This run uses the ASAP7 PDK with modified .lib files. The gates' delay, capacitance and power values were changed, so the results differ from those of the original ASAP7. The other PDK files (.lef, .gds, wire RC) are unchanged.

File: src/rtl/impulse_pkg.sv
// Shared types and constants for the envelope/oscillator datapath.
package impulse_pkg;

   typedef enum logic [2:0] {
      IDLE    = 3'd0,
      ATTACK  = 3'd1,
      DECAY   = 3'd2,
      SUSTAIN = 3'd3,
      RELEASE = 3'd4
   } env_state_t;

   localparam logic [14:0] ENV_MAX = 15'd32767;

endpackage

File: src/rtl/adsr_envelope_tick_gen.sv
// Prescaler: one-cycle tick every DIV clocks, counter restarts from 0 on rst.
module tick_gen #(
   parameter int unsigned DIV = 1024
) (
   input  logic clk,
   input  logic rst,
   output logic tick
);

   localparam logic [15:0] LAST = 16'(DIV - 1);

   logic [15:0] count_reg;

   always_ff @(posedge clk) begin
      if (rst)
         count_reg <= '0;
      else if (count_reg == LAST)
         count_reg <= '0;
      else
         count_reg <= count_reg + 16'd1;
   end

   assign tick = (count_reg == LAST);

endmodule

File: src/rtl/adsr_envelope.sv
// ADSR envelope generator: gate-driven FSM stepping a 15-bit level on prescaled ticks.
module adsr_envelope
   import impulse_pkg::*;
#(
   parameter int unsigned TICK_DIV = 1024
) (
   input  logic               clk,
   input  logic               rst,
   input  logic               gate,
   input  logic [15:0]        attack_rate,
   input  logic [15:0]        decay_rate,
   input  logic [14:0]        sustain_level,
   input  logic [15:0]        release_rate,
   output logic signed [16:0] volume,
   output logic [2:0]         state,
   output logic               active
);

   env_state_t  state_reg, state_next;
   logic [14:0] level_reg, level_next;
   logic        tick;

   logic [16:0] attack_sum;
   logic [16:0] decay_diff;
   logic [16:0] decay_floor;
   logic [16:0] release_diff;

   tick_gen #(.DIV(TICK_DIV)) u_tick_gen (
      .clk  (clk),
      .rst  (rst),
      .tick (tick)
   );

   // 17-bit arithmetic so neither overflow past ENV_MAX nor underflow below 0 wraps.
   assign attack_sum   = {2'b00, level_reg} + {1'b0, attack_rate};
   assign decay_diff   = {2'b00, level_reg} - {1'b0, decay_rate};
   assign decay_floor  = {2'b00, sustain_level} + {1'b0, decay_rate};
   assign release_diff = {2'b00, level_reg} - {1'b0, release_rate};

   always_ff @(posedge clk) begin
      if (rst) begin
         state_reg <= IDLE;
         level_reg <= '0;
      end else begin
         state_reg <= state_next;
         level_reg <= level_next;
      end
   end

   // Gate checks come before tick so a coincident gate change never steps the level.
   always_comb begin
      state_next = state_reg;
      level_next = level_reg;
      case (state_reg)
         IDLE: begin
            level_next = '0;
            if (gate)
               state_next = ATTACK;
         end
         ATTACK: begin
            if (!gate) begin
               state_next = RELEASE;
            end else if (tick) begin
               if (attack_rate == 16'd0 || attack_sum >= {2'b00, ENV_MAX}) begin
                  level_next = ENV_MAX;
                  state_next = DECAY;
               end else begin
                  level_next = attack_sum[14:0];
               end
            end
         end
         DECAY: begin
            if (!gate) begin
               state_next = RELEASE;
            end else if (tick) begin
               if (decay_rate == 16'd0 || {2'b00, level_reg} <= decay_floor) begin
                  level_next = sustain_level;
                  state_next = SUSTAIN;
               end else begin
                  level_next = decay_diff[14:0];
               end
            end
         end
         SUSTAIN: begin
            if (!gate)
               state_next = RELEASE;
            else if (tick)
               level_next = sustain_level;
         end
         RELEASE: begin
            if (gate) begin
               state_next = ATTACK;
            end else if (tick) begin
               if (release_rate == 16'd0 || {1'b0, level_reg} <= release_rate) begin
                  level_next = '0;
                  state_next = IDLE;
               end else begin
                  level_next = release_diff[14:0];
               end
            end
         end
         default: begin
            state_next = IDLE;
            level_next = '0;
         end
      endcase
   end

   assign volume = {2'b00, level_reg};
   assign state  = state_reg;
   assign active = (state_reg != IDLE);

endmodule

File: config.mk
export PLATFORM = asap7
export DESIGN_NAME = adsr_envelope
export DESIGN_NICKNAME = d
export VERILOG_FILES = /design/src/rtl/impulse_pkg.sv /design/src/rtl/adsr_envelope_tick_gen.sv /design/src/rtl/adsr_envelope.sv
export SDC_FILE = /design/constraint.sdc
export NUM_CORES = 1
export LEC_CHECK = 0
export ABC_AREA = 0
export ABC_CLOCK_PERIOD_IN_PS = 1090
export BUFFER_PORTS_ARGS = -buffer_cell BUFx2_ASAP7_75t_R
export CELL_PAD_IN_SITES_DETAIL_PLACEMENT = 1
export CELL_PAD_IN_SITES_GLOBAL_PLACEMENT = 2
export CORE_MARGIN = 2
export CORE_UTILIZATION = 39
export CORNER = TC
export CTS_CLUSTER_DIAMETER = 40
export DETAILED_ROUTE_END_ITERATION = 16
export PLACE_DENSITY = 0.82
export SYNTH_ARGS = -nofsm -noshare
export SYNTH_HDL_FRONTEND = slang
export SYNTH_HIERARCHICAL = 1
export SYNTH_MINIMUM_KEEP_SIZE = 0
export SYNTH_SLANG_ARGS = --single-unit
export TC_NLDM_LIB_FILES = /design/modified/asap7sc7p5t_AO_RVT_TT_nldm_211120.lib /design/modified/asap7sc7p5t_INVBUF_RVT_TT_nldm_220122.lib /design/modified/asap7sc7p5t_OA_RVT_TT_nldm_211120.lib /design/modified/asap7sc7p5t_SIMPLE_RVT_TT_nldm_211120.lib /design/modified/asap7sc7p5t_SEQ_RVT_TT_nldm_220123.lib
export TNS_END_PERCENT = 5
File: constraint.sdc
# times in ps, capacitances in fF
create_clock -name clk -period 1090 [get_ports clk]
set_clock_uncertainty 20 [all_clocks]
set_input_delay 218 -clock clk [delete_from_list [all_inputs] [get_ports clk]]
set_output_delay 218 -clock clk [all_outputs]
set_load 0.5 [all_outputs]
File: asap7_excerpts/config.mk
# Some lines of asap7/config.mk
# A value set with ?= is a default, which the design's own settings replace.
export DONT_USE_CELLS          = *x1p*_ASAP7* *xp*_ASAP7*
export DONT_USE_CELLS          += SDF* ICG*
export MIN_ROUTING_LAYER       ?= M2
export MIN_CLK_ROUTING_LAYER   ?= M4
export MAX_ROUTING_LAYER       ?= M7
File: asap7_excerpts/tech.lef
# Some lines of asap7/lef/asap7_tech_1x_201209.lef
LAYER M1
  TYPE ROUTING ;
  DIRECTION VERTICAL ;
  PITCH 0.036 ;
  WIDTH 0.018 ;
END M1
LAYER M2
  TYPE ROUTING ;
  DIRECTION HORIZONTAL ;
  WIDTH 0.018 ;
  PITCH 0.045 0.036 ;
END M2
LAYER M3
  TYPE ROUTING ;
  DIRECTION VERTICAL ;
  PITCH 0.036 ;
  WIDTH 0.018 ;
END M3
LAYER M4
  TYPE ROUTING ;
  DIRECTION HORIZONTAL ;
  PITCH 0.048 ;
  WIDTH 0.024 ;
END M4
LAYER M5
  TYPE ROUTING ;
  DIRECTION VERTICAL ;
  PITCH 0.048 ;
  WIDTH 0.024 ;
END M5
LAYER M6
  TYPE ROUTING ;
  DIRECTION HORIZONTAL ;
  PITCH 0.064 ;
  WIDTH 0.032 ;
END M6
LAYER M7
  TYPE ROUTING ;
  DIRECTION VERTICAL ;
  PITCH 0.064 ;
  WIDTH 0.032 ;
  TYPE ROUTING ;
  DIRECTION VERTICAL ;
END M7
# Some lines of asap7/lef/asap7sc7p5t_28_R_1x_220121a.lef
SITE asap7sc7p5t
  CLASS CORE ;
  SIZE 0.054 BY 0.270 ;
END asap7sc7p5t
File: asap7_excerpts/setRC.tcl
# Some lines of asap7/setRC.tcl
# Resistance in kohm and capacitance in fF, per um of wire. Final timing uses extracted values instead.
set_layer_rc -layer M2 -resistance 4.62311E-02 -capacitance 1.84542E-01
set_layer_rc -layer M3 -resistance 3.63251E-02 -capacitance 1.53955E-01
set_layer_rc -layer M4 -resistance 2.03083E-02 -capacitance 1.89434E-01
set_layer_rc -layer M5 -resistance 1.93005E-02 -capacitance 1.71593E-01
set_layer_rc -layer M6 -resistance 1.18619E-02 -capacitance 1.76146E-01
set_layer_rc -layer M7 -resistance 1.25311E-02 -capacitance 1.47030E-01
set_wire_rc -signal -resistance 3.23151E-02 -capacitance 1.73323E-01
set_wire_rc -clock -resistance 5.13971E-02 -capacitance 1.44549E-01
File: asap7_excerpts/modified/cells.lib
/* modified .lib (not the original values) */
/* Excerpt of the modified library that the flow read. Cells: for some kinds of gate, the type with
   the most total area after synthesis (run 1). It also covers part of the worst setup path after
   synthesis (run 1). Delay tables are given for some arcs of that path, cut to the rows and columns
   near its slews and loads. Where several tables fit an arc's edges, the slowest sets its delay;
   tables that set no delay on this path are left out. The other tables are samples, cut to their
   first index points. All files have the units and conditions of the first. Everything else is left
   out. */
/* /design/modified/asap7sc7p5t_AO_RVT_TT_nldm_211120.lib (modified) */
library (asap7sc7p5t_AO_RVT_TT_nldm_211120) {
  delay_model : table_lookup;
  capacitive_load_unit (1,ff);
  leakage_power_unit : "1pW";
  time_unit : "1ps";
  voltage_unit : "1V";
  input_threshold_pct_fall : 50;
  input_threshold_pct_rise : 50;
  nom_voltage : 0.7;
  output_threshold_pct_fall : 50;
  output_threshold_pct_rise : 50;
  slew_lower_threshold_pct_fall : 10;
  slew_lower_threshold_pct_rise : 10;
  slew_upper_threshold_pct_fall : 90;
  slew_upper_threshold_pct_rise : 90;
  lu_table_template (delay_template_7x7_x1) {
    variable_1 : input_net_transition;
    variable_2 : total_output_net_capacitance;
  }
  cell (AO21x1_ASAP7_75t_R) {
    area : 0.08748;
    pin (Y) {
      direction : output;
      function : "(A1 * A2) + (B)";
      max_capacitance : 46.08;
      timing () {
        related_pin : "B";
        timing_sense : positive_unate;
        timing_type : combinational;
        when : "(!A1 * A2)";
        cell_fall (delay_template_7x7_x1) {
          index_1 ("5, 10, 20");
          index_2 ("0.72, 1.44, 2.88");
          values ( \
            "15.8156, 18.1345, 22.1372", \
            "16.7644, 19.0835, 23.0838", \
            "18.7092, 21.0129, 25.0198" \
          );
        }
      }
    }
    pin (A1) {
      direction : input;
      capacitance : 0.772875;
    }
    pin (A2) {
      direction : input;
      capacitance : 0.792328;
    }
    pin (B) {
      direction : input;
      capacitance : 0.793324;
    }
  }
  cell (AO221x1_ASAP7_75t_R) {
    area : 0.1458;
    leakage_power () {
      value : 129.998;
    }
    pin (Y) {
      direction : output;
      function : "(A1 * A2) + (B1 * B2) + (C)";
      max_capacitance : 46.08;
    }
    pin (A1) {
      direction : input;
      capacitance : 0.655955;
    }
    pin (A2) {
      direction : input;
      capacitance : 0.608272;
    }
    pin (B1) {
      direction : input;
      capacitance : 0.719792;
    }
    pin (B2) {
      direction : input;
      capacitance : 0.674086;
    }
    pin (C) {
      direction : input;
      capacitance : 0.669505;
    }
  }
}
/* /design/modified/asap7sc7p5t_INVBUF_RVT_TT_nldm_220122.lib (modified) */
library (asap7sc7p5t_INVBUF_RVT_TT_nldm_211120) {
  lu_table_template (delay_template_7x7_x1) {
    variable_1 : input_net_transition;
    variable_2 : total_output_net_capacitance;
  }
  cell (BUFx2_ASAP7_75t_R) {
    area : 0.0729;
    leakage_power () {
      value : 184.175;
    }
    pin (Y) {
      direction : output;
      function : "A";
      max_capacitance : 92.16;
    }
    pin (A) {
      direction : input;
      capacitance : 0.625106;
    }
  }
  cell (BUFx3_ASAP7_75t_R) {
    area : 0.08748;
    pin (Y) {
      direction : output;
      function : "A";
      max_capacitance : 92.16;
      timing () {
        related_pin : "A";
        timing_sense : positive_unate;
        timing_type : combinational;
        cell_fall (delay_template_7x7_x1) {
          index_1 ("5, 10, 20");
          index_2 ("2.88, 5.76, 11.52");
          values ( \
            "14.716, 17.6478, 22.8348", \
            "16.0418, 18.9724, 24.177", \
            "18.9044, 21.8188, 26.8914" \
          );
        }
      }
    }
    pin (A) {
      direction : input;
      capacitance : 0.73662;
    }
  }
  cell (INVx1_ASAP7_75t_R) {
    area : 0.04374;
    leakage_power () {
      value : 53.2052;
    }
    pin (Y) {
      direction : output;
      function : "!A";
      max_capacitance : 46.08;
      timing () {
        related_pin : "A";
        timing_sense : negative_unate;
        timing_type : combinational;
        cell_fall (delay_template_7x7_x1) {
          index_1 ("5, 10, 20, 40");
          index_2 ("0.72, 1.44, 2.88, 5.76");
          values ( \
            "5.22451, 7.30471, 11.3779, 19.5086", \
            "6.71033, 8.83885, 12.908, 21.0098", \
            "8.79231, 11.6356, 16.0095, 24.0964", \
            "11.544, 15.5057, 21.3874, 30.4926" \
          );
        }
      }
    }
    pin (A) {
      direction : input;
      capacitance : 0.843102;
    }
  }
}
/* /design/modified/asap7sc7p5t_OA_RVT_TT_nldm_211120.lib (modified) */
library (asap7sc7p5t_OA_RVT_TT_nldm_211120) {
  lu_table_template (delay_template_7x7_x1) {
    variable_1 : input_net_transition;
    variable_2 : total_output_net_capacitance;
  }
  cell (OA211x2_ASAP7_75t_R) {
    area : 0.11664;
    leakage_power () {
      value : 199.642;
    }
    pin (Y) {
      direction : output;
      function : "(A1 * B * C) + (A2 * B * C)";
      max_capacitance : 92.16;
    }
    pin (A1) {
      direction : input;
      capacitance : 0.673567;
    }
    pin (A2) {
      direction : input;
      capacitance : 0.713333;
    }
    pin (B) {
      direction : input;
      capacitance : 0.543461;
    }
    pin (C) {
      direction : input;
      capacitance : 0.558147;
    }
  }
  cell (OAI21x1_ASAP7_75t_R) {
    area : 0.11664;
    pin (Y) {
      direction : output;
      function : "(!A1 * !A2) + (!B)";
      max_capacitance : 46.08;
      timing () {
        related_pin : "A1";
        timing_sense : negative_unate;
        timing_type : combinational;
        cell_rise (delay_template_7x7_x1) {
          index_1 ("10, 20, 40");
          index_2 ("1.44, 2.88, 5.76");
          values ( \
            "18.556, 25.7273, 39.7785", \
            "22.709, 29.9052, 43.938", \
            "29.5968, 38.1679, 52.5451" \
          );
        }
      }
    }
    pin (A1) {
      direction : input;
      capacitance : 1.53511;
    }
    pin (A2) {
      direction : input;
      capacitance : 1.31445;
    }
    pin (B) {
      direction : input;
      capacitance : 1.72595;
    }
  }
}
/* /design/modified/asap7sc7p5t_SIMPLE_RVT_TT_nldm_211120.lib (modified) */
library (asap7sc7p5t_SIMPLE_RVT_TT_nldm_211120) {
  lu_table_template (delay_template_7x7_x1) {
    variable_1 : input_net_transition;
    variable_2 : total_output_net_capacitance;
  }
  power_lut_template (power_template_7x7_x1) {
    variable_1 : input_transition_time;
    variable_2 : total_output_net_capacitance;
  }
  cell (AND2x2_ASAP7_75t_R) {
    area : 0.08748;
    leakage_power () {
      value : 145.292;
    }
    pin (Y) {
      direction : output;
      function : "(A * B)";
      max_capacitance : 92.16;
    }
    pin (A) {
      direction : input;
      capacitance : 0.560658;
    }
    pin (B) {
      direction : input;
      capacitance : 0.610534;
    }
  }
  cell (AND3x2_ASAP7_75t_R) {
    area : 0.10206;
    pin (Y) {
      direction : output;
      function : "(A * B * C)";
      max_capacitance : 92.16;
      timing () {
        related_pin : "C";
        timing_sense : positive_unate;
        timing_type : combinational;
        cell_fall (delay_template_7x7_x1) {
          index_1 ("10, 20, 40");
          index_2 ("5.76, 11.52");
          values ( \
            "25.9485, 34.9916", \
            "29.4938, 38.5409", \
            "35.5773, 44.606" \
          );
        }
      }
    }
    pin (A) {
      direction : input;
      capacitance : 0.684931;
    }
    pin (B) {
      direction : input;
      capacitance : 0.638934;
    }
    pin (C) {
      direction : input;
      capacitance : 0.677572;
    }
  }
  cell (MAJx2_ASAP7_75t_R) {
    area : 0.13122;
    leakage_power () {
      value : 263.499;
    }
    pin (Y) {
      direction : output;
      function : "(A * B) + (A * C) + (B * C)";
      max_capacitance : 92.16;
      timing () {
        related_pin : "C";
        timing_sense : positive_unate;
        timing_type : combinational;
        when : "(A * !B)";
        cell_rise (delay_template_7x7_x1) {
          index_1 ("5, 10, 20, 40, 80");
          index_2 ("1.44, 2.88, 5.76");
          values ( \
            "17.2078, 20.0074, 24.8295", \
            "18.2735, 21.0755, 25.8962", \
            "20.1673, 22.9527, 27.7687", \
            "23.3611, 26.1888, 31.0369", \
            "28.1146, 31.021, 35.9371" \
          );
        }
      }
      internal_power () {
        related_pin : "C";
        when : "(!A * B)";
        rise_power (power_template_7x7_x1) {
          index_1 ("5, 10");
          index_2 ("1.44, 2.88");
          values ( \
            "0.171266, 0.179445", \
            "0.165348, 0.173845" \
          );
        }
      }
    }
    pin (A) {
      direction : input;
      capacitance : 0.717142;
    }
    pin (B) {
      direction : input;
      capacitance : 1.35325;
    }
    pin (C) {
      direction : input;
      capacitance : 1.15081;
    }
  }
  cell (NAND2x1_ASAP7_75t_R) {
    area : 0.08748;
    leakage_power () {
      value : 132.291;
    }
    pin (Y) {
      direction : output;
      function : "(!A) + (!B)";
      max_capacitance : 46.08;
    }
    pin (A) {
      direction : input;
      capacitance : 1.12881;
    }
    pin (B) {
      direction : input;
      capacitance : 1.12898;
    }
  }
  cell (NAND2x2_ASAP7_75t_R) {
    area : 0.1458;
    pin (Y) {
      direction : output;
      function : "(!A) + (!B)";
      max_capacitance : 92.16;
      timing () {
        related_pin : "B";
        timing_sense : negative_unate;
        timing_type : combinational;
        cell_rise (delay_template_7x7_x1) {
          index_1 ("10, 20, 40, 80");
          index_2 ("1.44, 2.88, 5.76");
          values ( \
            "10.8098, 14.013, 20.1835", \
            "14.1233, 17.7653, 23.9415", \
            "18.8846, 23.7787, 31.5862", \
            "25.649, 32.4427, 42.955" \
          );
        }
      }
    }
    pin (A) {
      direction : input;
      capacitance : 2.19114;
    }
    pin (B) {
      direction : input;
      capacitance : 2.32505;
    }
  }
  cell (NOR2x1_ASAP7_75t_R) {
    area : 0.08748;
    leakage_power () {
      value : 135.404;
    }
    pin (Y) {
      direction : output;
      function : "(!A * !B)";
      max_capacitance : 46.08;
      timing () {
        related_pin : "A";
        timing_sense : negative_unate;
        timing_type : combinational;
        cell_rise (delay_template_7x7_x1) {
          index_1 ("5, 10, 20");
          index_2 ("0.72, 1.44, 2.88");
          values ( \
            "8.9263, 11.6247, 16.9406", \
            "10.3724, 13.0921, 18.4357", \
            "12.6685, 15.6948, 21.067" \
          );
        }
      }
    }
    pin (A) {
      direction : input;
      capacitance : 1.02139;
    }
    pin (B) {
      direction : input;
      capacitance : 1.03752;
    }
  }
  cell (OR3x1_ASAP7_75t_R) {
    area : 0.08748;
    leakage_power () {
      value : 108.665;
    }
    pin (Y) {
      direction : output;
      function : "(A) + (B) + (C)";
      max_capacitance : 46.08;
    }
    pin (A) {
      direction : input;
      capacitance : 0.532358;
    }
    pin (B) {
      direction : input;
      capacitance : 0.497756;
    }
    pin (C) {
      direction : input;
      capacitance : 0.498013;
    }
  }
  cell (OR5x1_ASAP7_75t_R) {
    area : 0.11664;
    pin (Y) {
      direction : output;
      function : "(A) + (B) + (C) + (D) + (E)";
      max_capacitance : 46.08;
      timing () {
        related_pin : "D";
        timing_sense : positive_unate;
        timing_type : combinational;
        cell_fall (delay_template_7x7_x1) {
          index_1 ("10, 20, 40");
          index_2 ("0.72, 1.44");
          values ( \
            "32.5364, 35.7624", \
            "33.9712, 37.1845", \
            "36.4912, 39.7139" \
          );
        }
      }
    }
    pin (A) {
      direction : input;
      capacitance : 0.464995;
    }
    pin (B) {
      direction : input;
      capacitance : 0.4227;
    }
    pin (C) {
      direction : input;
      capacitance : 0.421205;
    }
    pin (D) {
      direction : input;
      capacitance : 0.421772;
    }
    pin (E) {
      direction : input;
      capacitance : 0.45535;
    }
  }
  cell (TIELOx1_ASAP7_75t_R) {
    area : 0.04374;
    leakage_power () {
      value : 1.78804;
    }
    pin (L) {
      direction : output;
      function : "0";
    }
  }
  cell (XNOR2x2_ASAP7_75t_R) {
    area : 0.16038;
    leakage_power () {
      value : 272.018;
    }
    pin (Y) {
      direction : output;
      function : "(A * B) + (!A * !B)";
      max_capacitance : 92.16;
      internal_power () {
        related_pin : "B";
        when : "!A";
        rise_power (power_template_7x7_x1) {
          index_1 ("5, 10, 20");
          index_2 ("1.44, 2.88");
          values ( \
            "0.714949, 0.726392", \
            "0.709169, 0.720138", \
            "0.700657, 0.711626" \
          );
        }
      }
    }
    pin (A) {
      direction : input;
      capacitance : 1.35199;
    }
    pin (B) {
      direction : input;
      capacitance : 1.30708;
    }
  }
  cell (XOR2x2_ASAP7_75t_R) {
    area : 0.16038;
    pin (Y) {
      direction : output;
      function : "(A * !B) + (!A * B)";
      max_capacitance : 92.16;
      timing () {
        related_pin : "A";
        timing_sense : negative_unate;
        timing_type : combinational;
        when : "B";
        cell_rise (delay_template_7x7_x1) {
          index_1 ("10, 20, 40, 80");
          index_2 ("2.88, 5.76");
          values ( \
            "45.8757, 53.8319", \
            "49.7984, 57.741", \
            "56.1656, 64.1141", \
            "65.2685, 73.2027" \
          );
        }
      }
    }
    pin (A) {
      direction : input;
      capacitance : 1.27996;
    }
    pin (B) {
      direction : input;
      capacitance : 1.35112;
    }
  }
}
/* /design/modified/asap7sc7p5t_SEQ_RVT_TT_nldm_220123.lib (modified) */
library (asap7sc7p5t_SEQ_RVT_TT_nldm_220123) {
  lu_table_template (delay_template_7x7) {
    variable_1 : input_net_transition;
    variable_2 : total_output_net_capacitance;
  }
  power_lut_template (passive_power_template_7x1) {
    variable_1 : input_transition_time;
  }
  cell (DFFHQNx1_ASAP7_75t_R) {
    area : 0.2916;
    leakage_power () {
      value : 257.305;
    }
    pin (QN) {
      direction : output;
      function : "IQN";
      max_capacitance : 46.08;
      timing () {
        related_pin : "CLK";
        timing_sense : non_unate;
        timing_type : rising_edge;
        cell_rise (delay_template_7x7) {
          index_1 ("5, 10, 20");
          index_2 ("0.72, 1.44, 2.88");
          values ( \
            "53.9184, 59.5223, 68.6491", \
            "55.903, 61.5132, 70.642", \
            "59.65, 65.2618, 74.3896" \
          );
        }
      }
    }
    pin (CLK) {
      direction : input;
      capacitance : 0.579178;
      internal_power () {
        when : "(!D * !QN)";
        fall_power (passive_power_template_7x1) {
          index_1 ("5, 10, 20");
          values ( \
            "0.734511, 0.730118, 0.722568" \
          );
        }
      }
    }
    pin (D) {
      direction : input;
      capacitance : 0.681763;
    }
    ff (IQN,IQNN) {
      clocked_on : "CLK";
      next_state : "!D";
    }
  }
}
# results with the modified .lib
Word level (Yosys, flattened, before mapping) --
Index checks and enable logic that the tools add are counted.
Storage, ports and cells: flip-flop bits (word level) 34, bits of input ports 66, output and inout port bits 21, logic and storage cells 67
Cells by class: add/sub/neg operators 5, magnitude comparators 3, equal/unequal tests 21, mux-type cells 24, reduce and logical (&&, ||, !) cells 11
Operators with widths (number):
- 15-bit two-way mux | 11
- 15-bit one-hot mux with 4 select lines | 1
- 16-bit logical NOT | 3
- 15-bit by 16-bit adder with 17-bit output | 2
- 3-bit two-way mux | 11
- 15-bit subtractor | 2
- 2-bit != test, second input constant | 10
- 3-bit != test, second input constant | 6
- 17-bit by 15-bit >= comparator with 1-bit output, second input constant | 1
- 15-bit by 17-bit less-or-equal comparator with 1-bit output | 1
- 16-bit by 1-bit adder with 16-bit output, second input constant | 1
- 16-bit by 10-bit equality test with 1-bit output, second input constant | 1
- 15-bit by 16-bit less-or-equal comparator with 1-bit output | 1
- 8-bit AND reduction | 2
- 3-bit one-hot mux with 5 select lines | 1
- 3-bit by 2-bit equality test with 1-bit output, second input constant | 2
- 3-bit by 1-bit equality test with 1-bit output, second input constant | 1
- 3-bit equality test, second input constant | 1
- 3-bit logical NOT | 1
- 1-bit logical OR | 3
- 3-bit nonzero test | 1
- 2-bit OR reduction | 1

Depth between registers and ports, before layout --
Gate-level depths: netlist (run 1).
depth in word-level cells 7, mapped depth 23, gate-level depth less buffers 21

By module --
Netlist (run 1), hierarchy kept.
Modules (own cells, without submodules):
- adsr_envelope | times used 1, cells each 706, area each 82.552 sq um, seq. area each 5.249 sq um
- tick_gen | times used 1, cells each 68, area each 10.221 sq um, seq. area each 4.666 sq um

Worst setup path before layout (run 1) --
Ideal clock, no wire load.
path type input port to flip-flop, from input port decay_rate[7], to register level_reg[8], library setup time 23.8 ps, data arrival time 808.3 ps, data required time 1046.2 ps, path slack 237.9 ps, stages 20, buffers on the path 2, path through BUFx3 XOR2x2 AND4x1 AOI21x1 OAI21x1 MAJx2 MAJx2 INVx1 FAx1 XOR2x2 INVx1 OR3x1 AO21x1 AND4x1 OR5x1 AND3x2 NAND2x2 BUFx3 OA211x2 OA211x2
Between the ends: word-level cells in the longest chain between the ends 7, elaborated cells between the ends (all ways) 9, classes of those cells 2 x add/sub; 1 x order compare; 4 x mux; 2 x reduce/logical
RTL lines:
- start: declaration | line adsr_envelope.sv:11 | input logic [15:0] decay_rate,
- 15-bit by 16-bit adder with 17-bit output | line adsr_envelope.sv:37 | assign decay_floor = {2'b00, sustain_level} + {1'b0, decay_rate};
- 15-bit by 17-bit less-or-equal comparator with 1-bit output | line adsr_envelope.sv:76 | if (decay_rate == 16'd0 || {2'b00, level_reg} <= decay_floor) begin
- 1-bit logical OR | line adsr_envelope.sv:76
- 15-bit two-way mux (*) | line adsr_envelope.sv:76
- 15-bit two-way mux (*) | line adsr_envelope.sv:75 | end else if (tick) begin
- 15-bit two-way mux (*) | line adsr_envelope.sv:73 | if (!gate) begin
- 15-bit one-hot mux with 4 select lines (*) | line adsr_envelope.sv:54 | case (state_reg)
- end signal: assignment | line adsr_envelope.sv:46 | level_reg <= level_next;
- end: declaration | line adsr_envelope.sv:20 | logic [14:0] level_reg, level_next;
Mark *: on every way between the ends. The rest lies on a longest branch, timed or not. The select of a mux whose other input is x is not followed. A chain may end at the register's enable or synchronous reset.

Worst setup path in the final report (run 1) --
from input port sustain_level[7], to register state_reg[0], in the netlist state[0]
Between the ends: word-level cells in the longest chain between the ends 5
RTL lines:
- start: declaration | line adsr_envelope.sv:12 | input logic [14:0] sustain_level,
- 15-bit by 16-bit adder with 17-bit output | line adsr_envelope.sv:37
- 15-bit by 17-bit less-or-equal comparator with 1-bit output | line adsr_envelope.sv:76
- 1-bit logical OR | line adsr_envelope.sv:76
- 3-bit != test (no source line)
- 8-bit AND reduction (no source line)
- end signal: assignment | line adsr_envelope.sv:45 | state_reg <= state_next;
- end: declaration | line adsr_envelope.sv:19 | env_state_t state_reg, state_next;
Every way passes these cells.

Use of the excerpt's cells after synthesis (run 1) --
Instances and area:
- XNOR2x2 | number 62, area of all instances 9.944 sq um
- DFFHQNx1 | number 34, area of all instances 9.914 sq um
- XOR2x2 | number 48, area of all instances 7.698 sq um
- MAJx2 | number 41, area of all instances 5.380 sq um
- AO221x1 | number 29, area of all instances 4.228 sq um
- AO21x1 | number 48, area of all instances 4.199 sq um
- OA211x2 | number 35, area of all instances 4.082 sq um
- NAND2x1 | number 45, area of all instances 3.937 sq um
- BUFx2 | number 49, area of all instances 3.572 sq um
- AND2x2 | number 37, area of all instances 3.237 sq um
- OAI21x1 | number 23, area of all instances 2.683 sq um
- OR3x1 | number 30, area of all instances 2.624 sq um
- INVx1 | number 55, area of all instances 2.406 sq um
- OR5x1 | number 12, area of all instances 1.400 sq um
- NOR2x1 | number 14, area of all instances 1.225 sq um
- BUFx3 | number 5, area of all instances 0.437 sq um
- NAND2x2 | number 1, area of all instances 0.146 sq um
- AND3x2 | number 1, area of all instances 0.102 sq um
- TIELOx1 | number 1, area of all instances 0.044 sq um
- types not in the excerpt (30) | number 204, area of all instances 25.515 sq um
- total | number 774, area of all instances 92.773 sq um

Slew, load and delay along the worst setup path after synthesis (run 1) --
Ideal clock, no wire load.
Launch: path type input port to flip-flop, input arrival 218.0 ps
Arc by arc:
- BUFx3 | arc A->Y, transitions fall->fall, input transition 0.0 ps, load 9.66 fF, arc delay 19.8 ps
- XOR2x2 | arc A->Y, transitions fall->rise, input transition 20.2 ps, load 5.43 fF, arc delay 56.9 ps
- AND4x1 | arc B->Y, transitions rise->rise, input transition 35.9 ps, load 4.91 fF, arc delay 51.2 ps
- AOI21x1 | arc B->Y, transitions rise->fall, input transition 47.1 ps, load 2.86 fF, arc delay 18.6 ps
- OAI21x1 | arc A1->Y, transitions fall->rise, input transition 21.0 ps, load 4.04 fF, arc delay 36.0 ps
- MAJx2 | arc C->Y, transitions rise->rise, input transition 54.2 ps, load 1.15 fF, arc delay 24.5 ps
- MAJx2 | arc C->Y, transitions rise->rise, input transition 9.0 ps, load 0.84 fF, arc delay 16.9 ps
- INVx1 | arc A->Y, transitions rise->fall, input transition 7.8 ps, load 1.79 fF, arc delay 9.2 ps
- FAx1 | arc CI->SN, transitions fall->fall, input transition 12.3 ps, load 3.07 fF, arc delay 62.4 ps
- XOR2x2 | arc B->Y, transitions fall->rise, input transition 49.7 ps, load 1.48 fF, arc delay 55.8 ps
- INVx1 | arc A->Y, transitions rise->fall, input transition 17.0 ps, load 1.41 fF, arc delay 10.7 ps
- OR3x1 | arc C->Y, transitions fall->fall, input transition 11.8 ps, load 0.79 fF, arc delay 21.2 ps
- AO21x1 | arc B->Y, transitions fall->fall, input transition 8.9 ps, load 0.62 fF, arc delay 16.2 ps
- AND4x1 | arc C->Y, transitions fall->fall, input transition 7.1 ps, load 1.73 fF, arc delay 18.8 ps
- OR5x1 | arc D->Y, transitions fall->fall, input transition 14.1 ps, load 0.66 fF, arc delay 32.9 ps
- AND3x2 | arc C->Y, transitions fall->fall, input transition 11.2 ps, load 6.29 fF, arc delay 27.2 ps
- NAND2x2 | arc B->Y, transitions fall->rise, input transition 23.2 ps, load 3.44 fF, arc delay 20.0 ps
- BUFx3 | arc A->Y, transitions rise->rise, input transition 24.7 ps, load 6.93 fF, arc delay 23.3 ps
- OA211x2 | arc A1->Y, transitions rise->rise, input transition 19.2 ps, load 0.67 fF, arc delay 35.3 ps
- OA211x2 | arc A1->Y, transitions rise->rise, input transition 14.3 ps, load 0.68 fF, arc delay 33.5 ps
At the end point: data arrival time 808.3 ps, data required time 1046.2 ps, path slack 237.9 ps

# results with the modified .lib
==> impl_table.tex, run 1 <==
\begin{tabular}{lr}
\hline
Metric & Value \\
\hline
\multicolumn{2}{l}{\textbf{Status}} \\
Run status & finished, final reports clean \\
\multicolumn{2}{l}{\textbf{Placement}} \\
Routability cong. & 0.601 \\
Dpl cells & a little over 900 \\
Placed wire-length estimate & $\sim$2100 µm \\
Number of I/O port buffers & 84 \\
\multicolumn{2}{l}{\textbf{Floorplanning}} \\
Die Height & 19.4 µm \\
Number of cell rows & 56 \\
DIE WIDTH & 19.4 µm \\
Top Ports & a little under 90 \\
Initial core utilization & between 40\% and 50\% \\
Die area & about 380 µm² \\
Floorplan Core Area & 232 µm² \\
\multicolumn{2}{l}{\textbf{Hold path}} \\
Classification of the worst-slack hold path & register to register \\
\multicolumn{2}{l}{\textbf{Critical path}} \\
Arrival time reported for the critical path endpoint & 938 ps \\
Highest net fanout along the worst path & 14 \\
Startpoint type of the worst setup path & input port \\
Cells along the critical path & BUFx2 > XOR2x2 > AND4x1 > AOI21x1 > OAI21x1 > MAJx2 > MAJx2 > INVx1 > FAx1 > XOR2x2 > INVx1 > OR3x1 > AO21x1 > AND4x1 > NAND3x1 > AND3x2 > NAND2x2 > OA21x2 > OA211x2 > AO21x1 \\
CP max stage cell & FAx1\_ASAP7\_75t\_R \\
Critical path data required time & roughly 1100 ps \\
Setup CP Type & input port to register \\
Worst path max stage delay & 68 ps \\
Crit. End Element & register \\
\multicolumn{2}{l}{\textbf{Final layout}} \\
Final \#Nets & between 800 and 900 \\
Final non-filler cell total & $\sim$900 \\
Flip-flop count of the largest register after layout & 16 \\
Most frequent standard cell in the layout excluding fill and tap cells & BUFx2\_ASAP7\_75t\_R \\
Count of filler cells inserted in the layout & roughly 1,500 \\
Register cell area after layout & around 9.9 µm² \\
Area used by multi-input combinational logic & 75.0 µm² \\
Commonest cells after routing, fill and taps aside & BUFx2\_ASAP7\_75t\_R, XNOR2x2\_ASAP7\_75t\_R, INVx1\_ASAP7\_75t\_R, AO21x1\_ASAP7\_75t\_R, XOR2x2\_ASAP7\_75t\_R \\
Number of diodes added for antenna fixing & 0 \\
Fraction of final layout cells sized beyond drive strength 1 & between 40\% and 50\% \\
Area added between synthesis and finish & 5.15\% \\
\multicolumn{2}{l}{\textbf{GRT}} \\
Number of global-route vias before repair & 6,918 \\
Total Routing Usage GR & around 7.9\% \\
Layer with the highest usage & M2 \\
M4 global-route usage & roughly 2.1\% \\
First-pass GRT wire length & 3890 µm \\
Total global routing overflow & 0 \\
Pin count of the biggest net entering global routing & 31 \\
Fraction of M3 tracks used by global routing & between 15 and 20\% \\
M2 Usage GRT & a little under a fifth \\
\multicolumn{2}{l}{\textbf{Clock tree}} \\
Number of buffers created by CTS & 5 \\
Buffers inserted during post-CTS setup optimization & 0 \\
Register clock-pin slew on the reported worst setup and hold paths & just under 20 ps \\
TritonCTS clock tree & done \\
Hold-fix buffers, CTS & 0 \\
\# H-tree levels & 2 \\
Clock tree root buffer cell & BUFx4\_ASAP7\_75t\_R \\
Count of cells resized by post-cts repair & 0 \\
Maximum buffer depth of the clock tree & 2 \\
Insertion delay of the later-clocked pin in the worst-skew pair & between 40 and 50 ps \\
Clock sink count & 34 \\
\multicolumn{2}{l}{\textbf{Pwr}} \\
Proportion of power drawn by flip-flops and latches & 18.2\% \\
Switching power & around 0.22 mW \\
Share of total power consumed by net switching & 41.1\% \\
Clock network fraction of design power & under 10\% \\
Static Leakage & between 80 and 90 nW \\
Power density over the cells & between 5000 and 6000 nW/µm² \\
Combinational group share of total power & between 70\% and 80\% \\
Cell Int Power & around 0.3 mW \\
Maximum vdd drop & between 1 and 1.5 mV \\
\multicolumn{2}{l}{\textbf{Route}} \\
Vias after detailed routing & roughly 7,600 \\
Number of DRC violations after detailed-routing iteration 0 & roughly 230 \\
Routed wl M3 & roughly 1200 µm \\
DRT Wirelength & between 2000 and 3000 µm \\
Wire length on M4 & 228 µm \\
Routed wirelength normalized by instance count & approximately 2.8 µm \\
Length of the first detailed-routing pass in iterations & 4 \\
Wire length the detailed router placed on M2 & 1070 µm \\
DRC violations left & 0 \\
Number of nets with antenna violations after routing & 0 \\
Via/cell ratio & 8.29 \\
\multicolumn{2}{l}{\textbf{Synth}} \\
Cells after synthesis & $\sim$770 \\
Compound-Gate Fraction of Synth Area & 29.2\% \\
Sequential share of the synthesized area & around a tenth \\
Arithmetic-cell share of the synthesized area counting full adders, half adders and majority gates & under 10\% \\
Area of the mapped netlist & about 93 µm² \\
Avg Cell Area, Syn & between 0.1 and 0.15 µm² \\
Synth cell types & 49 \\
XOR/XNOR share of the synthesized area & approximately a fifth \\
Main combinational cell family by area after synthesis & compound AO/OA/AOI/OAI gates \\
Register bit total from synthesis & 34 \\
Basic-gate share of the synthesized area counting and, or, nand and nor cells & between 20\% and 30\% \\
Main synth FF type & DFFHQNx1\_ASAP7\_75t\_R \\
Number of synthesis warnings & 33 \\
FFs w/ async S/R, synth & 0\% \\
\multicolumn{2}{l}{\textbf{Timing}} \\
Final hold vios & 0 \\
Setup repair after global routing missed its margin & no \\
Setup total negative slack & 0 ps \\
Transition time at the pin with the least slew margin & roughly 250 ps \\
Tmin final & roughly 920 ps \\
Tightest slew margin relative to the limit & between 20\% and 30\% \\
Max-slew violation total from the final report & 0 \\
Maximum clock rate & approximately 1100 MHz \\
Crit share post-route & a little over four fifths \\
Final setup viols & 0 \\
\multicolumn{2}{l}{\textbf{Run}} \\
Max cap viols & 0 \\
\hline
\end{tabular}
## metrics by stage
stage	instance area, µm²	utilization [%]	hold WS (ps)	total power, mW	worst slack [ps]
finish	97.6	42.1	55.1	0.523	175
global route	97.6	42.1	58.3	0.539	161
CTS	97.6	42.1	55.1	0.523	185
detailed placement	96.8	41.8	55.0	0.491	133
global placement	96.8	41.8	52.2	0.488	157
floorplan	92.8	-	50.5	0.454	238
## final timing paths
check	startpoint	to	slack, ps	cells past startpoint
max	sustain_level[7]	state[0]	175	20
min	u_tick_gen/count_reg[7]	u_tick_gen/count_reg[7]	55	2
max reg2reg	level_reg[0]	state[0]	352	16
min reg2reg	u_tick_gen/count_reg[7]	u_tick_gen/count_reg[7]	55	2
## cell usage after synthesis, types with 6 or more instances
cell type,number,share of area (%)
AND2x2_ASAP7_75t_R,37,3.5
AND3x1_ASAP7_75t_R,37,3.5
NOR2x1_ASAP7_75t_R,14,1.3
OA22x2_ASAP7_75t_R,6,0.94
AOI221x1_ASAP7_75t_R,6,1.3
BUFx6f_ASAP7_75t_R,7,1.1
OA211x2_ASAP7_75t_R,35,4.4
FAx1_ASAP7_75t_R,9,2.0
OR3x1_ASAP7_75t_R,30,2.8
INVx1_ASAP7_75t_R,55,2.6
AO221x1_ASAP7_75t_R,29,4.6
XOR2x2_ASAP7_75t_R,48,8.3
OR4x1_ASAP7_75t_R,19,2.1
AOI21x1_ASAP7_75t_R,12,1.5
OR2x2_ASAP7_75t_R,19,1.8
AO22x1_ASAP7_75t_R,13,1.8
OAI21x1_ASAP7_75t_R,23,2.9
BUFx2_ASAP7_75t_R,49,3.9
OA21x2_ASAP7_75t_R,17,1.9
NAND2x1_ASAP7_75t_R,45,4.2
OR5x1_ASAP7_75t_R,12,1.5
AO21x1_ASAP7_75t_R,48,4.5
MAJx2_ASAP7_75t_R,41,5.8
XNOR2x2_ASAP7_75t_R,62,11
DFFHQNx1_ASAP7_75t_R,34,11
AND4x1_ASAP7_75t_R,13,1.4
## critical path: cells and delay by family
kind / cells / cell delay, ps
simple gates: 6 / 220
compound gates: 6 / 202
xor+xnor: 2 / 129
fa+ha+maj: 3 / 110
buf+inv: 3 / 47
## power groups by stage
| stage | combinational, mW | sequential [mW] | clock, mW |
|---|---|---|---|
| 6_report | 0.395 | 0.0951 | 0.0329 |
| 3_5_place_dp | 0.394 | 0.0972 | 0 |
| 5_1_grt | 0.409 | 0.0964 | 0.0342 |
| 3_3_place_gp | 0.391 | 0.0968 | 0 |
| 2_1_floorplan | 0.381 | 0.0729 | 0 |
| 4_1_cts | 0.395 | 0.0953 | 0.0328 |
## logic make-up after synthesis
| group | Yosys count |
|---|---|
| flip-flops | 34 |
| AO/OA/AOI/OAI | 216 |
| other | 1 |
| adder cells (fa/ha/maj) | 50 |
| buffers and inverters | 119 |
| XOR/XNOR | 110 |
| AND/OR/NAND/NOR | 244 |
## layer usage
layer  vias up  part of all wire (%)
M7           -                     0
M6           0                     0
M5           0                   3.5
M4          66                   8.8
M3         410                    47
M2        4259                    41
M1        2851                     -
## cell type report
type                    count  share of cell area [%]
clock inverters             1                  0.0747
tie cells                   2                  0.0897
flip-flops and latches     34                    10.2
inverters                  55                    2.47
well taps                 112                    3.35
repair buffers             84                    6.28
clock buffers               7                   0.673
multi-input cells         620                    76.9
No activity file was read; power rests on OpenSTA's default activity.
==> run 2, diff against run 1 <==
--- a/config.mk
+++ b/config.mk
@@ -5,17 +5,17 @@
 export SDC_FILE = /design/constraint.sdc
 export NUM_CORES = 1
 export LEC_CHECK = 0
-export ABC_AREA = 0
-export ABC_CLOCK_PERIOD_IN_PS = 1090
+export ABC_AREA = 1
+export ABC_CLOCK_PERIOD_IN_PS = 810
 export BUFFER_PORTS_ARGS = -buffer_cell BUFx2_ASAP7_75t_R
 export CELL_PAD_IN_SITES_DETAIL_PLACEMENT = 1
 export CELL_PAD_IN_SITES_GLOBAL_PLACEMENT = 2
 export CORE_MARGIN = 2
-export CORE_UTILIZATION = 39
+export CORE_UTILIZATION = 34
 export CORNER = TC
 export CTS_CLUSTER_DIAMETER = 40
 export DETAILED_ROUTE_END_ITERATION = 16
-export PLACE_DENSITY = 0.82
+export PLACE_DENSITY = 0.78
 export SYNTH_ARGS = -nofsm -noshare
 export SYNTH_HDL_FRONTEND = slang
 export SYNTH_HIERARCHICAL = 1
==> constraint.sdc (replaced) <==
# times in ps, capacitances in fF
create_clock -name clk -period 810 [get_ports clk]
set_clock_uncertainty 20 [all_clocks]
set_input_delay 162 -clock clk [delete_from_list [all_inputs] [get_ports clk]]
set_output_delay 162 -clock clk [all_outputs]
set_load 0.5 [all_outputs]
# results with the modified .lib
==> run 2 against run 1 <==
Cell count grew 22%. Worst hold slack better by 2.7 ps. Critical path depth shrank 1. Setup slack got worse by 54 ps. Critical path type unchanged.
==> impl_table.tex, run 2 <==
\begin{tabular}{lr}
\hline
Metric & Value \\
\hline
\multicolumn{2}{l}{\textbf{Synth}} \\
Share of Yosys cell area claimed by the top area cell type & a little over an eighth \\
Number of synthesis warnings & 33 \\
Post-synthesis cell type with the largest combined area & NOR2x1\_ASAP7\_75t\_R \\
Register bit total from synthesis & 34 \\
Synth cell types & 46 \\
Avg Cell Area, Syn & approximately 0.11 µm² \\
Cells after synthesis & 932 \\
FFs w/ async S/R, synth & 0\% \\
Main synth FF type & DFFHQNx1\_ASAP7\_75t\_R \\
Top cells by area, synth & NOR2x1\_ASAP7\_75t\_R, AOI21x1\_ASAP7\_75t\_R, DFFHQNx1\_ASAP7\_75t\_R \\
Synth top cells by count & NOR2x1\_ASAP7\_75t\_R, AO21x1\_ASAP7\_75t\_R, INVx1\_ASAP7\_75t\_R \\
Sequential share of the synthesized area & between 10\% and 20\% \\
Most common cell in the netlist & NOR2x1\_ASAP7\_75t\_R \\
Area of the mapped netlist & roughly 98 µm² \\
\multicolumn{2}{l}{\textbf{Status}} \\
Run status & finished, final reports clean \\
\multicolumn{2}{l}{\textbf{Clock tree}} \\
TritonCTS clock tree & done \\
Number of buffers created by CTS & 5 \\
Count of cells resized by post-cts repair & 0 \\
\# H-tree levels & 2 \\
Buffers inserted during post-CTS setup optimization & 0 \\
Insertion delay of the later-clocked pin in the worst-skew pair & 46 ps \\
Register clock-pin slew on the reported worst setup and hold paths & roughly 22 ps \\
Clock sink count & 34 \\
Maximum buffer depth of the clock tree & 2 \\
Hold-fix buffers, CTS & 0 \\
Clock tree root buffer cell & BUFx4\_ASAP7\_75t\_R \\
\multicolumn{2}{l}{\textbf{Final layout}} \\
Most frequent standard cell in the layout excluding fill and tap cells & NOR2x1\_ASAP7\_75t\_R \\
Number of diodes added for antenna fixing & 0 \\
Final \#Nets & between 1,000 and 1,500 \\
Area added between synthesis and finish & 8.30\% \\
Final standard cell utilization of the core & between 30\% and 40\% \\
Commonest cells after routing, fill and taps aside & NOR2x1\_ASAP7\_75t\_R, AO21x1\_ASAP7\_75t\_R, INVx1\_ASAP7\_75t\_R, AOI21x1\_ASAP7\_75t\_R, BUFx2\_ASAP7\_75t\_R \\
Flip-flop count of the largest register after layout & 16 \\
Fraction of final layout cells sized beyond drive strength 1 & approximately a third \\
\multicolumn{2}{l}{\textbf{Floorplanning}} \\
DIE WIDTH & 21.0 µm \\
Die Height & approximately 21 µm \\
Die area & around 440 µm² \\
Number of cell rows & 62 \\
Top Ports & 87 \\
Floorplan Core Area & 283 µm² \\
Initial core utilization & between 30\% and 40\% \\
\multicolumn{2}{l}{\textbf{Route}} \\
Via/cell ratio & between 6 and 7 \\
Vias after detailed routing & around 7,700 \\
Routed wirelength normalized by instance count & $\sim$2.3 µm \\
Number of DRC violations after detailed-routing iteration 0 & around 100 \\
DRC violations left & 0 \\
Wire length the detailed router placed on M2 & 1080 µm \\
Length of the first detailed-routing pass in iterations & 3 \\
Number of nets with antenna violations after routing & 0 \\
Wire length on M4 & 153 µm \\
Routed wl M3 & 1200 µm \\
DRT Wirelength & around 2500 µm \\
\multicolumn{2}{l}{\textbf{Placement}} \\
Routability cong. & 0.555 \\
Pre-CTS setup slack & 66.8 ps \\
Placed wire-length estimate & about 2200 µm \\
Number of I/O port buffers & 84 \\
\multicolumn{2}{l}{\textbf{Timing}} \\
Setup total negative slack & 0 ps \\
Setup repair after global routing missed its margin & no \\
Maximum clock rate & between 1000 and 1500 MHz \\
Max-slew violation total from the final report & 0 \\
Transition time at the pin with the least slew margin & between 200 and 250 ps \\
Final hold vios & 0 \\
Crit share post-route & 85.1\% \\
Final critical-path setup slack & $\sim$120 ps \\
Final setup viols & 0 \\
Tmin final & between 600 and 700 ps \\
Tightest slew margin relative to the limit & 27.4\% \\
Hold slack final & around 58 ps \\
\multicolumn{2}{l}{\textbf{Pwr}} \\
Maximum vdd drop & 2.20 mV \\
Power after layout & around 0.74 mW \\
Static Leakage & 102 nW \\
Power density over the cells & 6990 nW/µm² \\
\multicolumn{2}{l}{\textbf{Critical path}} \\
Critical path data required time & about 820 ps \\
Worst path max stage delay & 54 ps \\
Path depth of the worst reg2reg path & 20 \\
Startpoint type of the worst setup path & input port \\
Crit path top cell by count & AOI21x1\_ASAP7\_75t\_R \\
Highest net fanout along the worst path & 9 \\
Cells along the critical path & BUFx2 > INVx1 > FAx1 > INVx1 > OR3x1 > AOI21x1 > AOI21x1 > OR2x2 > OA211x2 > OA22x2 > FAx1 > XNOR2x2 > OR3x1 > AO21x1 > AOI21x1 > BUFx3 > AOI21x1 > AO21x1 > AOI21x1 \\
Arrival time reported for the critical path endpoint & about 700 ps \\
FF-to-FF Start & level\_reg[1] \\
CP max stage cell & FAx1\_ASAP7\_75t\_R \\
R2R setup slack & 188 ps \\
Endpoint of the worst-slack reg-to-reg timing path & level\_reg[14] \\
Crit. End Element & register \\
Setup CP Type & input port to register \\
\multicolumn{2}{l}{\textbf{GRT}} \\
Total global routing overflow & 0 \\
Number of global-route vias before repair & $\sim$7,400 \\
Pin count of the biggest net entering global routing & 31 \\
Total Routing Usage GR & slightly below 7\% \\
First-pass GRT wire length & about 3900 µm \\
\multicolumn{2}{l}{\textbf{Hold path}} \\
Classification of the worst-slack hold path & register to register \\
Startpoint of the worst hold path & u\_tick\_gen/count\_reg[15] \\
Worst hold path endpoint & u\_tick\_gen/count\_reg[15] \\
Worst hold stages & 2 \\
\multicolumn{2}{l}{\textbf{Run}} \\
Max cap viols & 0 \\
\hline
\end{tabular}
run 2: cells by family after synthesis:
group | synth area share, %
xor+xnor | 10.5
compound gates | 26.4
other cells | 0.0446
buf+inv | 8.48
flops | 10.1
simple gates | 41.7
fa+ha+maj | 2.81
run 2: critical path: cells and delay by family:
family | cells | cell delay [ps]
AOI/OAI and AO/OA | 9 | 229
adders and majority gates | 2 | 84
buffers and inverters | 4 | 89
xor gates and xnor gates | 1 | 53
and+or+nand+nor | 3 | 73
run 2: layer usage:
layer | up-vias | GRT usage (%) | share of wire (%)
M1 | 3151 | - | -
M2 | 4265 | 16.0 | 43
M3 | 253 | 14.2 | 48
M4 | 55 | 1.42 | 6.1
M5 | 0 | 1.44 | 3.3
M6 | 0 | 0 | 0
M7 | - | 0 | 0
run 2: worst max path at each step:
stage	endpoint	cells after the start	from	slack, ps
CTS	state[2]	19	sustain_level[1]	123
global route	state[2]	19	sustain_level[1]	102
detailed placement	state[2]	19	sustain_level[1]	67
global placement	state[2]	19	sustain_level[1]	74
floorplan	level_reg[14]	19	decay_rate[0]	117
finish	state[2]	19	sustain_level[1]	121
run 2: metrics by stage:
stage,std cells,cell area [µm²]
floorplan,933,98.1
global placement,1109,105
detailed placement,1109,105
CTS,1117,106
global route,1117,106
finish,1117,106
run 2: area by class of cell:
cell class	instances	area, µm²
fillers	1919	177
inverters	106	4.86
tie cells	2	0.0875
clock buffers	7	1.39
repair buffers	88	6.47
clock inverters	1	0.0729
multi-input cells	755	79.8
flip-flops and latches	34	9.91
well taps	124	3.62
run 2: power breakdown:
part	switching, mW	leakage, nW	internal [mW]
Clock	0.0241	2.82	0.0570
Combinational	0.271	90.3	0.272
Sequential	0.0313	8.49	0.0868
Total	0.327	102	0.416
